$ cat src/rtl/bcd_cascade_counter_pkg.sv
// Shared constants and helpers for the cascaded BCD/modulo counter.
package bcd_cascade_counter_pkg;

    // Every digit is stored in a nibble regardless of its modulus
    localparam int DIGIT_W = 4;

    // Legal parameter ranges
    localparam int NUM_DIGITS_MIN = 1;
    localparam int NUM_DIGITS_MAX = 8;
    localparam int DIGIT_MOD_MIN  = 2;
    localparam int DIGIT_MOD_MAX  = 16;

    // Per-edge action, encoded so a larger value means higher priority
    typedef enum logic [1:0] {
        ACT_HOLD = 2'd0,
        ACT_EN   = 2'd1,
        ACT_LOAD = 2'd2,
        ACT_CLR  = 2'd3
    } action_e;

    // Resolve the control strobes into the single action taken this edge
    function automatic action_e sel_action(input logic clr, input logic load, input logic en);
        if (clr)       return ACT_CLR;
        else if (load) return ACT_LOAD;
        else if (en)   return ACT_EN;
        else           return ACT_HOLD;
    endfunction

    // Clamp an out-of-range load nibble to the largest legal digit value
    function automatic logic [DIGIT_W-1:0] sat_digit(input logic [DIGIT_W-1:0] val, input int mod);
        if (int'(val) >= mod) return DIGIT_W'(mod - 1);
        else                  return val;
    endfunction

endpackage

$ cat src/rtl/bcd_cascade_counter_digit.sv
// One digit of the cascade: modulo-DIGIT_MOD up/down register with clear/load.
module counter_digit
    import bcd_cascade_counter_pkg::*;
#(
    parameter int DIGIT_MOD = 10
) (
    input  logic               clk,
    input  logic               rstn,
    input  logic               i_clr,
    input  logic               i_load,
    input  logic [DIGIT_W-1:0] i_load_val,
    input  logic               i_inc,
    input  logic               i_dec,
    output logic [DIGIT_W-1:0] o_digit,
    output logic               o_is_max,
    output logic               o_is_zero
);

    localparam logic [DIGIT_W-1:0] MAX_VAL = DIGIT_W'(DIGIT_MOD - 1);

    logic [DIGIT_W-1:0] r_digit;

    // Digit register: clear beats load beats inc/dec; wraps at both ends
    always_ff @(posedge clk or negedge rstn) begin
        if (!rstn) begin
            r_digit <= '0;
        end else if (i_clr) begin
            r_digit <= '0;
        end else if (i_load) begin
            r_digit <= sat_digit(i_load_val, DIGIT_MOD);
        end else if (i_inc) begin
            r_digit <= (r_digit == MAX_VAL) ? '0 : r_digit + DIGIT_W'(1);
        end else if (i_dec) begin
            r_digit <= (r_digit == '0) ? MAX_VAL : r_digit - DIGIT_W'(1);
        end
    end

    assign o_digit   = r_digit;
    assign o_is_max  = (r_digit == MAX_VAL);
    assign o_is_zero = (r_digit == '0);

endmodule

$ cat src/rtl/bcd_cascade_counter.sv
// Cascaded modulo counter: NUM_DIGITS digit cells chained by carry/borrow
// prefixes, with a registered wrap pulse (cout) and sticky wrap flag (ovf).
module bcd_cascade_counter
    import bcd_cascade_counter_pkg::*;
#(
    parameter int NUM_DIGITS = 4,
    parameter int DIGIT_MOD  = 10
) (
    input  logic                          clk,
    input  logic                          rstn,
    input  logic                          en,
    input  logic                          up_dn,
    input  logic                          clr,
    input  logic                          load,
    input  logic [NUM_DIGITS*DIGIT_W-1:0] load_val,
    output logic [NUM_DIGITS*DIGIT_W-1:0] cnt,
    output logic                          tc,
    output logic                          cout,
    output logic                          ovf
);

    action_e                               w_act;
    logic [NUM_DIGITS-1:0][DIGIT_W-1:0]    w_load_val;
    logic [NUM_DIGITS-1:0][DIGIT_W-1:0]    w_digits;
    logic [NUM_DIGITS-1:0]                 w_is_max;
    logic [NUM_DIGITS-1:0]                 w_is_zero;
    logic [NUM_DIGITS:0]                   w_up_pfx;
    logic [NUM_DIGITS:0]                   w_dn_pfx;
    logic [NUM_DIGITS-1:0]                 w_inc;
    logic [NUM_DIGITS-1:0]                 w_dec;
    logic                                  w_step;
    logic                                  r_cout;
    logic                                  r_ovf;

    assign w_act      = sel_action(clr, load, en);
    assign w_step     = (w_act == ACT_EN);
    assign w_load_val = load_val;

    // w_up_pfx[k] / w_dn_pfx[k]: all digits below k are at max / zero
    assign w_up_pfx[0] = 1'b1;
    assign w_dn_pfx[0] = 1'b1;

    for (genvar k = 0; k < NUM_DIGITS; k++) begin : g_digit
        assign w_up_pfx[k+1] = w_up_pfx[k] & w_is_max[k];
        assign w_dn_pfx[k+1] = w_dn_pfx[k] & w_is_zero[k];
        assign w_inc[k]      = w_step &  up_dn & w_up_pfx[k];
        assign w_dec[k]      = w_step & ~up_dn & w_dn_pfx[k];

        counter_digit #(
            .DIGIT_MOD (DIGIT_MOD)
        ) u_digit (
            .clk        (clk),
            .rstn       (rstn),
            .i_clr      (clr),
            .i_load     (load),
            .i_load_val (w_load_val[k]),
            .i_inc      (w_inc[k]),
            .i_dec      (w_dec[k]),
            .o_digit    (w_digits[k]),
            .o_is_max   (w_is_max[k]),
            .o_is_zero  (w_is_zero[k])
        );
    end

    // Terminal count looks only at en/direction, never at clr/load
    assign tc = en & (up_dn ? w_up_pfx[NUM_DIGITS] : w_dn_pfx[NUM_DIGITS]);

    // Wrap pulse and sticky flag; only a real count step at tc can wrap
    always_ff @(posedge clk or negedge rstn) begin
        if (!rstn) begin
            r_cout <= 1'b0;
            r_ovf  <= 1'b0;
        end else begin
            case (w_act)
                ACT_CLR: begin
                    r_cout <= 1'b0;
                    r_ovf  <= 1'b0;
                end
                ACT_EN: begin
                    r_cout <= tc;
                    if (tc) r_ovf <= 1'b1;
                end
                default: begin
                    r_cout <= 1'b0;
                end
            endcase
        end
    end

    assign cnt  = w_digits;
    assign cout = r_cout;
    assign ovf  = r_ovf;

endmodule

$ cat config.mk
export PLATFORM = ihp-sg13g2
export DESIGN_NAME = bcd_cascade_counter
export DESIGN_NICKNAME = d
export VERILOG_FILES = /design/src/rtl/bcd_cascade_counter_pkg.sv /design/src/rtl/bcd_cascade_counter_digit.sv /design/src/rtl/bcd_cascade_counter.sv
export SDC_FILE = /design/constraint.sdc
export NUM_CORES = 1
export LEC_CHECK = 0
export BUFFER_PORTS_ARGS = -buffer_cell sg13g2_buf_2
export CAP_MARGIN = 20
export CORE_UTILIZATION = 60
export CTS_BUF_LIST = sg13g2_buf_16
export CTS_CLUSTER_DIAMETER = 40
export DETAILED_ROUTE_END_ITERATION = 12
export GPL_TIMING_DRIVEN = 0
export PLACE_DENSITY_LB_ADDON = 0.08
export SYNTH_ARGS = -nofsm -noshare
export SYNTH_HDL_FRONTEND = slang
export SYNTH_HIERARCHICAL = 1
export SYNTH_SLANG_ARGS = --single-unit
$ cat constraint.sdc
create_clock -name clk -period 3.9 [get_ports clk]
set_input_delay 0.195 -clock clk [delete_from_list [all_inputs] [get_ports clk]]
set_output_delay 0.195 -clock clk [all_outputs]
set_load 0.02 [all_outputs]
# Word level (Yosys, flattened, before mapping)
# Index checks and enable logic that the tools add are counted.
[totals] out_inout_bits=19 input_bits=22 regBits=18
[op_classes] n_reduce_logical=10 add_sub_neg=8 bitwise=16 mux=35 eq_ne=7 magnitude_cmp=4
[op_table] op="$mux 4" n=28
[op_table] op="$add 4x1->4 const B" n=4
[op_table] op="$eq 4x4->1 const B" n=4
[op_table] op="$ge 4x4->1 const B" n=4
[op_table] op="$logic_not 4->1" n=4
[op_table] op="$reduce_bool 4->1" n=4
[op_table] op="$sub 4x1->4 const B" n=4
[op_table] op="$and 1x1->1" n=15
[op_table] op="$mux 1" n=4
[op_table] op="$mux 2" n=2
[op_table] op="$eq 2x1->1 const B" n=1
[op_table] op="$eq 2x2->1 const B" n=1
[op_table] op="$ne 2x2->1 const B" n=1
[op_table] op="$pmux 1 s2" n=1
[op_table] op="$reduce_and 2->1" n=1
[op_table] op="$reduce_bool 2->1" n=1
[op_table] op="$not 1->1" n=1

# Logic depth before layout (Yosys ltp)
# Gate-level depths: netlist of run 1.
[logic_depth] depth_word=10 mapped_depth=12 ltp_nobuf=10

# By module
# Netlist of run 1, hierarchy kept.
[by_module_without_submodules] module="counter_digit" area_per_inst_um2=774.7 instances=4 cells_each=55 seq_area_each_um2=196.0
[by_module_without_submodules] module="bcd_cascade_counter" area_per_inst_um2=319.3 instances=1 cells_each=23 seq_area_each_um2=98.0

# Worst setup path before layout of run 1
# OpenSTA, ideal clock, no wires.
[synth_timing] path_type="register to register" start="register g_digit[0].u_digit.r_digit[1]" end="register g_digit[3].u_digit.r_digit[3]" path_buffers=1 setup_slack_ps=2302 arrival_ps=1474 period_less_slack_ps=1598 path_stages_with_launch=12 path_cell_list="dfrbpq_1 buf_8 nor2_1 and2_1 and2_1 nand2_1 nor3_2 and3_1 nor2_1 and2_1 nor4_2 a21oi_2"
[synth_via] elab_chain_cells=7 elab_cells_between_ends=12 classes_between="eq/ne (1); mux (3); bitwise (6); reduce/logical (2)"
[synth_rtl] item="start, declared" line="bcd_cascade_counter_digit.sv:21" source="logic [DIGIT_W-1:0] r_digit;"
[synth_rtl] item="start signal, assigned" line="bcd_cascade_counter_digit.sv:30" source="r_digit <= sat_digit(i_load_val, DIGIT_MOD);"
[synth_rtl] item="start signal, assigned" line="bcd_cascade_counter_digit.sv:32" source="r_digit <= (r_digit == MAX_VAL) ? '0 : r_digit + DIGIT_W'(1);"
[synth_rtl] item="start signal, assigned" line="bcd_cascade_counter_digit.sv:34" source="r_digit <= (r_digit == '0) ? MAX_VAL : r_digit - DIGIT_W'(1);"
[synth_rtl] item="$eq 4x4->1 *" line="bcd_cascade_counter_digit.sv:39" source="assign o_is_max = (r_digit == MAX_VAL);"
[synth_rtl] item="net w_is_max[0]" line="bcd_cascade_counter.sv:25" source="logic [NUM_DIGITS-1:0] w_is_max;"
[synth_rtl] item="$and 1x1->1 * (2 in a row)" line="bcd_cascade_counter.sv:44" source="assign w_up_pfx[k+1] = w_up_pfx[k] & w_is_max[k];"
[synth_rtl] item="$and 1x1->1 *" line="bcd_cascade_counter.sv:46" source="assign w_inc[k] = w_step & up_dn & w_up_pfx[k];"
[synth_rtl] item="net w_inc[3]" line="bcd_cascade_counter.sv:29" source="logic [NUM_DIGITS-1:0] w_inc;"
[synth_rtl] item="$mux 4" line="bcd_cascade_counter_digit.sv:31" source="end else if (i_inc) begin"
[synth_rtl] item="$mux 4" line="bcd_cascade_counter_digit.sv:29" source="end else if (i_load) begin"
[synth_rtl] item="$mux 4" line="bcd_cascade_counter_digit.sv:27" source="end else if (i_clr) begin"
[synth_rtl] item="end signal, assigned" line="bcd_cascade_counter_digit.sv:30"
[synth_rtl] item="end signal, assigned" line="bcd_cascade_counter_digit.sv:32"
[synth_rtl] item="end signal, assigned" line="bcd_cascade_counter_digit.sv:34"
[synth_rtl] item="end, declared" line="bcd_cascade_counter_digit.sv:21"
# The timed path passes the listed nets; every way through them passes the cells marked *.
# A chain may end at the register's enable or synchronous reset.

# Worst setup path in the final report of run 1
# Same ends and word-level chain as after synthesis.

==> run summary, run 1 <==
Final Util: 0.785
Tmin final: 2.17 ns
Drt initial violations: 79
Cell Area, Synth: 3420 µm²
PwrDens: 152 nW/µm²
CP startpoint kind: register
Achievable frequency: 462 MHz
Synth Register Bits: 18
Die width: 110 µm
Rows: 19
Number of global-route vias before repair: 2032
Gpl congestion: 0.501
Hold WC Path Type: in -> reg
Root Buffer: buf_16
Pre-Repair DR Iteration Count: 4
Slew @ Worst Pin: 0.299 ns
Clock sinks: 18
DIE AREA: 12200 µm²
CTS Hold Bufs: 0
N_taps: 0
Fraction of layout cells with a size suffix above 1: 0.255
Top cells by area, synth: dfrbpq_1 26%, buf_8 11%, nor2_1 6.6%
Nets: 340
CTS tree: done
Initial antenna violation count: 0
Final hold vios: 0
Commonest cells in the synthesized netlist: 31 x nor2_1, 21 x o21ai_1, 18 x dfrbpq_1, 18 x nor2b_1, 16 x buf_8
Worst-path clk slew: 0.02 ns
Status: completed
Rel. slew slack: 0.881
Syn avg cell area: 14.1 µm²
WL/cell: 23.5 µm
Placed cell areas: 3980 µm²
Post-synthesis cell count: 243
WL Metal2: 3.93 mm
Setup crit end kind: register
Dpl hpwl: 5.73 mm
Initial core utilization: 0.636
Worst VDD drop: 1970 µV
DRC viols: 0
Total track usage: 0.0878
Post-synthesis sequential area ratio: 0.258
CP max FO: 8
Port Buffer Count: 40
Top Ports: 41
Setup WS pre-CTS: 1.80 ns
R2R cell count: 14
RSZ-0062 raised after global routing: false
Post-route cell area: 4220 µm²
Global-route wire length before repair: 12.3 mm
Remaining global-route overflow: 0
Slew Viols, Final: 0
H-tree Lvls: 2
Core area: 5380 µm²
Pins over their fanout limit: 0
Routed WL: 7.48 mm
Largest net degree at the start of global routing: 9
Syn_nets: 265
Via count: 2016
PnR worst setup slack: 1.73 ns
Top routing layer used: Metal4
Area grow syn2layout: 23.5%
Max-Cap Viols: 0
Final Skew: 0.000722 ns
Die height: 110 µm
Synth cell types: 29
Metal3 wire len: 3.25 mm
Synth Warn #: 7
Metal4 layer wire length in the routed design: 291 µm
Worst-case clock buffer depth: 2
Most frequent cell after synthesis: nor2_1
Antenna cells: 0
Overall power: 643 µW
WS Path Type: reg -> reg
Final Cycle Share: 0.555
Synth area leader: dfrbpq_1
Critical path required time: 3.91 ns
Final TNS setup: 0 ns
Count of final setup violators: 0
TritonCTS Buffers: 5
Hold depth: 3
DR vias/cell: 6.34
Worst-Skew Late Latency: 0.13 ns
Worst Path Arrival: 2.18 ns
Leak: 107 nW
Post-CTS setup buffer count: 0
Routed Antenna Nets: 0
Main synth FF type: dfrbpq_1
Synth top area share: 0.258
Post-cts sizing count: 0
==> path summary, 6_finish.rpt <==
check	slack, ns	startpoint	endpoint
setup / recovery	1.73	g_digit[0].u_digit/o_digit[1]$_DFFE_PN0P_	g_digit[3].u_digit/o_digit[3]$_DFFE_PN0P_
hold / removal	0.26	load_val[11]	g_digit[2].u_digit/o_digit[0]$_DFFE_PN0P_
setup reg to reg	1.73	g_digit[0].u_digit/o_digit[1]$_DFFE_PN0P_	g_digit[3].u_digit/o_digit[3]$_DFFE_PN0P_
hold reg to reg	0.31	ovf$_DFFE_PN0P_	ovf$_DFFE_PN0P_
max in group asynchronous	3.32	rstn	cout$_DFF_PN0_
min in group asynchronous	0.27	rstn	ovf$_DFFE_PN0P_
==> worst max-delay path: stages, from the launching register on <==
cell	delay [ns]
dfrbpq_1	0.20
buf_8	0.09
buf_1	0.15
nor2_1	0.14
and2_1	0.14
and2_1	0.11
nand2_1	0.07
nor3_2	0.24
and3_1	0.28
buf_8	0.11
buf_1	0.17
nand4_1	0.14
nor2_1	0.09
nor4_2	0.06
a21oi_2	0.07
==> power breakdown <==
part           internal [mW]  total, mW  switching (mW)
combinational         0.0571      0.120          0.0630
clock                  0.188      0.254          0.0661
sequential             0.262      0.268         0.00620
==> through the flow <==
step,instances,hold slack [ns]
5_1_grt,318,0.261
2_1_floorplan,243,0.251
3_5_place_dp,311,0.299
3_3_place_gp,283,0.297
6_report,318,0.264
4_1_cts,318,0.250
==> layout make-up <==
class                   instances  area, µm²
inverters                      10       54.4
clock buffers                   5        227
clock inverters                 2       10.9
flip-flops and latches         18        882
fillers                       247       1160
plain buffers                  16        377
multi-input cells             199       2100
repair buffers                 68        566
==> layer usage <==
metal / GRT usage / vias to the layer above
Metal4: 0 / 0
Metal5: 0 / -
Metal3: 0.131 / 68
Metal2: 0.234 / 907
Metal1: - / 1041
==> sequential cells by signal, indices dropped and copies added (netlist names) <==
| register | flops |
|---|---|
| cout | 1 |
| ovf | 1 |
| g_digit.u_digit/o_digit | 16 |
==> layout by cell type, fill, tap and decap left out, types with 8 or more instances in the layout <==
master	synthesis	final
nor3_1	8	8
nor2_1	31	31
a21oi_1	8	8
buf_1	0	28
a221oi_1	8	8
a22oi_1	9	9
dfrbpq_1	18	18
and2_1	14	14
o21ai_1	21	21
nor2b_1	18	18
a21oi_2	8	8
inv_1	10	12
buf_8	16	16
nand3_1	12	12
nor4_1	8	8
buf_2	0	40
xnor2_1	8	8
==> cell families (layout without fill, tap and decap cells) <==
logic type | count (synthesis) | count (layout) | share of synthesized area
DFF | 18 | 18 | 0.258
muxes | 4 | 4 | 0.0212
AOI/OAI and AO/OA | 58 | 58 | 0.188
xor gates and xnor gates | 8 | 8 | 0.0340
buffers and inverters | 26 | 101 | 0.126
and+or+nand+nor | 129 | 129 | 0.372
(Power assumes the default switching activity.)
==> run 2: changes to the inputs <==
--- a/config.mk
+++ b/config.mk
@@ -5,9 +5,10 @@
 export SDC_FILE = /design/constraint.sdc
 export NUM_CORES = 1
 export LEC_CHECK = 0
+export ABC_AREA = 1
 export BUFFER_PORTS_ARGS = -buffer_cell sg13g2_buf_2
 export CAP_MARGIN = 20
-export CORE_UTILIZATION = 60
+export CORE_UTILIZATION = 51
 export CTS_BUF_LIST = sg13g2_buf_16
 export CTS_CLUSTER_DIAMETER = 40
 export DETAILED_ROUTE_END_ITERATION = 12
==> constraint.sdc (replaced) <==
create_clock -name clk -period 1.8 [get_ports clk]
set_input_delay 0.09 -clock clk [delete_from_list [all_inputs] [get_ports clk]]
set_output_delay 0.09 -clock clk [all_outputs]
set_load 0.02 [all_outputs]
==> run summary, run 2 <==
Die width: 112 µm
Commonest cells in the synthesized netlist: 95 x nand2_1, 40 x nand3_1, 31 x inv_1
Slew @ Worst Pin: 0.292 ns
Max-Cap Viols: 0
Worst-case clock buffer depth: 2
Pins over their fanout limit: 0
Post-synthesis sequential area ratio: 0.293
Drt initial violations: 83
Most common cell after layout, fill and taps aside: nand2_1
Number of global-route vias before repair: 1814
Status: completed
Post-CTS setup buffer count: 0
N_taps: 0
Crit-path cells: inv_2, nor2_2, nand2_1, inv_1, nand2_2, nor3_1, inv_1, nand3_1, nand2b_1, inv_1, nand3_1, o21ai_1
Routed Antenna Nets: 0
CP startpoint kind: register
Synth cell types: 19
Slew Viols, Final: 0
Worst-path clk slew: 0.02 ns
Post-cts sizing count: 0
Cell mode on critical path: inv_1
Final Cycle Share: 0.859
Synth Register Bits: 18
Rows: 19
Nets: 354
Area share of and/or/nand/nor cells after synthesis: 0.501
Via count: 1825
Most frequent cell after synthesis: nand2_1
CP max FO: 8
Clock sinks: 18
Worst VDD drop: 5580 µV
Largest net degree at the start of global routing: 9
Worst-Skew Late Latency: 0.13 ns
Root Buffer: buf_16
DRC viols: 0
Core area: 5480 µm²
Multi-input gate area: 1840 µm²
Final TNS setup: 0 ns
Placed cell areas: 3430 µm²
Antenna cells: 0
Worst stage delay on the critical path: 0.27 ns
Initial core utilization: 0.549
CTS Hold Bufs: 0
WL/cell: 18.5 µm
Final Skew: 0.000583 ns
Initial antenna violation count: 0
Dpl hpwl: 4.77 mm
Commonest cells after routing, fill and taps aside: 95 x nand2_1, 40 x nand3_1, 40 x buf_2, 33 x inv_1, 18 x dfrbpq_1
Synth top area share: 0.293
CP top delay family: simple AND/OR/NAND/NOR gates
Gpl congestion: 0.512
XOR/XNOR share of the synthesized area: 0.0386
CTS tree: done
H-tree Lvls: 2
Synth Warn #: 7
Fraction of layout cells with a size suffix above 1: 0.229
Compound-Gate Fraction of Synth Area: 0.0723
Top cells by area, synth: dfrbpq_1 29%, nand2_1 23%, nand3_1 12%
Syn_nets: 300
Tmin final: 1.55 ns
FF+latch area: 882 µm²
Slowest-stage cell, CP: dfrbpq_1
Largest register FFs: 16
TritonCTS Buffers: 5
Final hold vios: 0
Cell Area, Synth: 3010 µm²
Count of final setup violators: 0
Remaining global-route overflow: 0
Leak: 134 nW
Rel. slew slack: 0.884
Syn avg cell area: 10.8 µm²
Main synth FF type: dfrbpq_1
Routed WL: 6.14 mm
Synth area leader: dfrbpq_1
Area grow syn2layout: 21.6%
Post-route cell area: 3660 µm²
Pre-Repair DR Iteration Count: 4
Total track usage: 0.0709
DR vias/cell: 5.50
Critical path required time: 1.80 ns
WS Path Type: reg -> reg
Worst Path Arrival: 1.54 ns
DIE AREA: 12500 µm²
PwrDens: 398 nW/µm²
Filler Cells Inserted: 314
WP buf/inv: 4
Achievable frequency: 646 MHz
Largest family of logic cells by synthesized area: simple AND/OR/NAND/NOR gates
PnR worst setup slack: 0.253 ns
Setup WS pre-CTS: 0.202 ns
Post-synthesis cell count: 278
Overall power: 1.46 mW
Mux share of post-synthesis cell area: 0
Port Buffer Count: 40
Die height: 112 µm
Global-route wire length before repair: 10.0 mm
RSZ-0062 raised after global routing: false
Hold WC Path Type: in -> reg
Setup crit end kind: register
Top Ports: 41
## run 2: cell types whose count changed in the layout (fill, tap and decap cells not counted), moves of 13 or more
cell | previous run | this run
buf_1 | 28 | 7
buf_8 | 16 | 0
inv_1 | 12 | 33
inv_2 | 0 | 13
nand2_1 | 5 | 95
nand3_1 | 12 | 40
nor2_1 | 31 | 10
nor2_2 | 0 | 14
nor2b_1 | 18 | 2
## run 2: path summary, 6_finish.rpt
kind,start,end,slack [ns],cells past startpoint
max reg2reg,g_digit[0].u_digit/o_digit[0]$_DFFE_PN0P_,g_digit[3].u_digit/o_digit[0]$_DFFE_PN0P_,0.25,12
max,g_digit[0].u_digit/o_digit[0]$_DFFE_PN0P_,g_digit[3].u_digit/o_digit[0]$_DFFE_PN0P_,0.25,12
max in group asynchronous,rstn,g_digit[1].u_digit/o_digit[0]$_DFFE_PN0P_,1.20,3
min reg2reg,ovf$_DFFE_PN0P_,ovf$_DFFE_PN0P_,0.29,2
min in group asynchronous,rstn,g_digit[1].u_digit/o_digit[3]$_DFFE_PN0P_,0.29,2
min,load_val[13],g_digit[3].u_digit/o_digit[1]$_DFFE_PN0P_,0.22,5
## run 2: power breakdown
part | switching (mW) | internal [mW]
logic | 0.161 | 0.114
registers | 0.0479 | 0.588
clock network | 0.141 | 0.407
## run 2: final cells by class
| type | count | share of cell area |
|---|---|---|
| inverters | 45 | 0.0748 |
| plain buffers | 1 | 0.00396 |
| flip-flops and latches | 18 | 0.241 |
| clock buffers | 5 | 0.0619 |
| clock inverters | 2 | 0.00297 |
| repair buffers | 47 | 0.113 |
| multi-input cells | 214 | 0.503 |
## run 2: worst reg2reg max path: cells and delay by family, from the launching register on
kind	cells	stage delay [ns]
and+or+nand+nor	7	0.77
buffers and inverters	4	0.32
DFF	1	0.27
AOI/OAI and AO/OA	1	0.05
## run 2: kinds of logic (layout without fill, tap and decap cells)
logic type,after synthesis,after routing
and+or+nand+nor,182,182
DFF,18,18
buffers and inverters,46,100
xor gates and xnor gates,8,8
AOI/OAI and AO/OA,24,24
## run 2: metrics by stage
stage / util / instances / hold slack, ns
3_3_place_gp: 0.616 / 318 / 0.284
4_1_cts: 0.668 / 332 / 0.208
3_5_place_dp: 0.625 / 325 / 0.291
2_1_floorplan: - / 278 / 0.187
5_1_grt: 0.668 / 332 / 0.229
6_report: 0.668 / 332 / 0.219
## run 2: layer usage
layer   GRT usage  part of all wire  up-vias  wire (µm)
Metal3      0.114              0.45       43       2750
Metal4          0             0.018        0        112
Metal1          -                 -      992          -
Metal5          0                 0        -          0
Metal2      0.177              0.53      790       3270
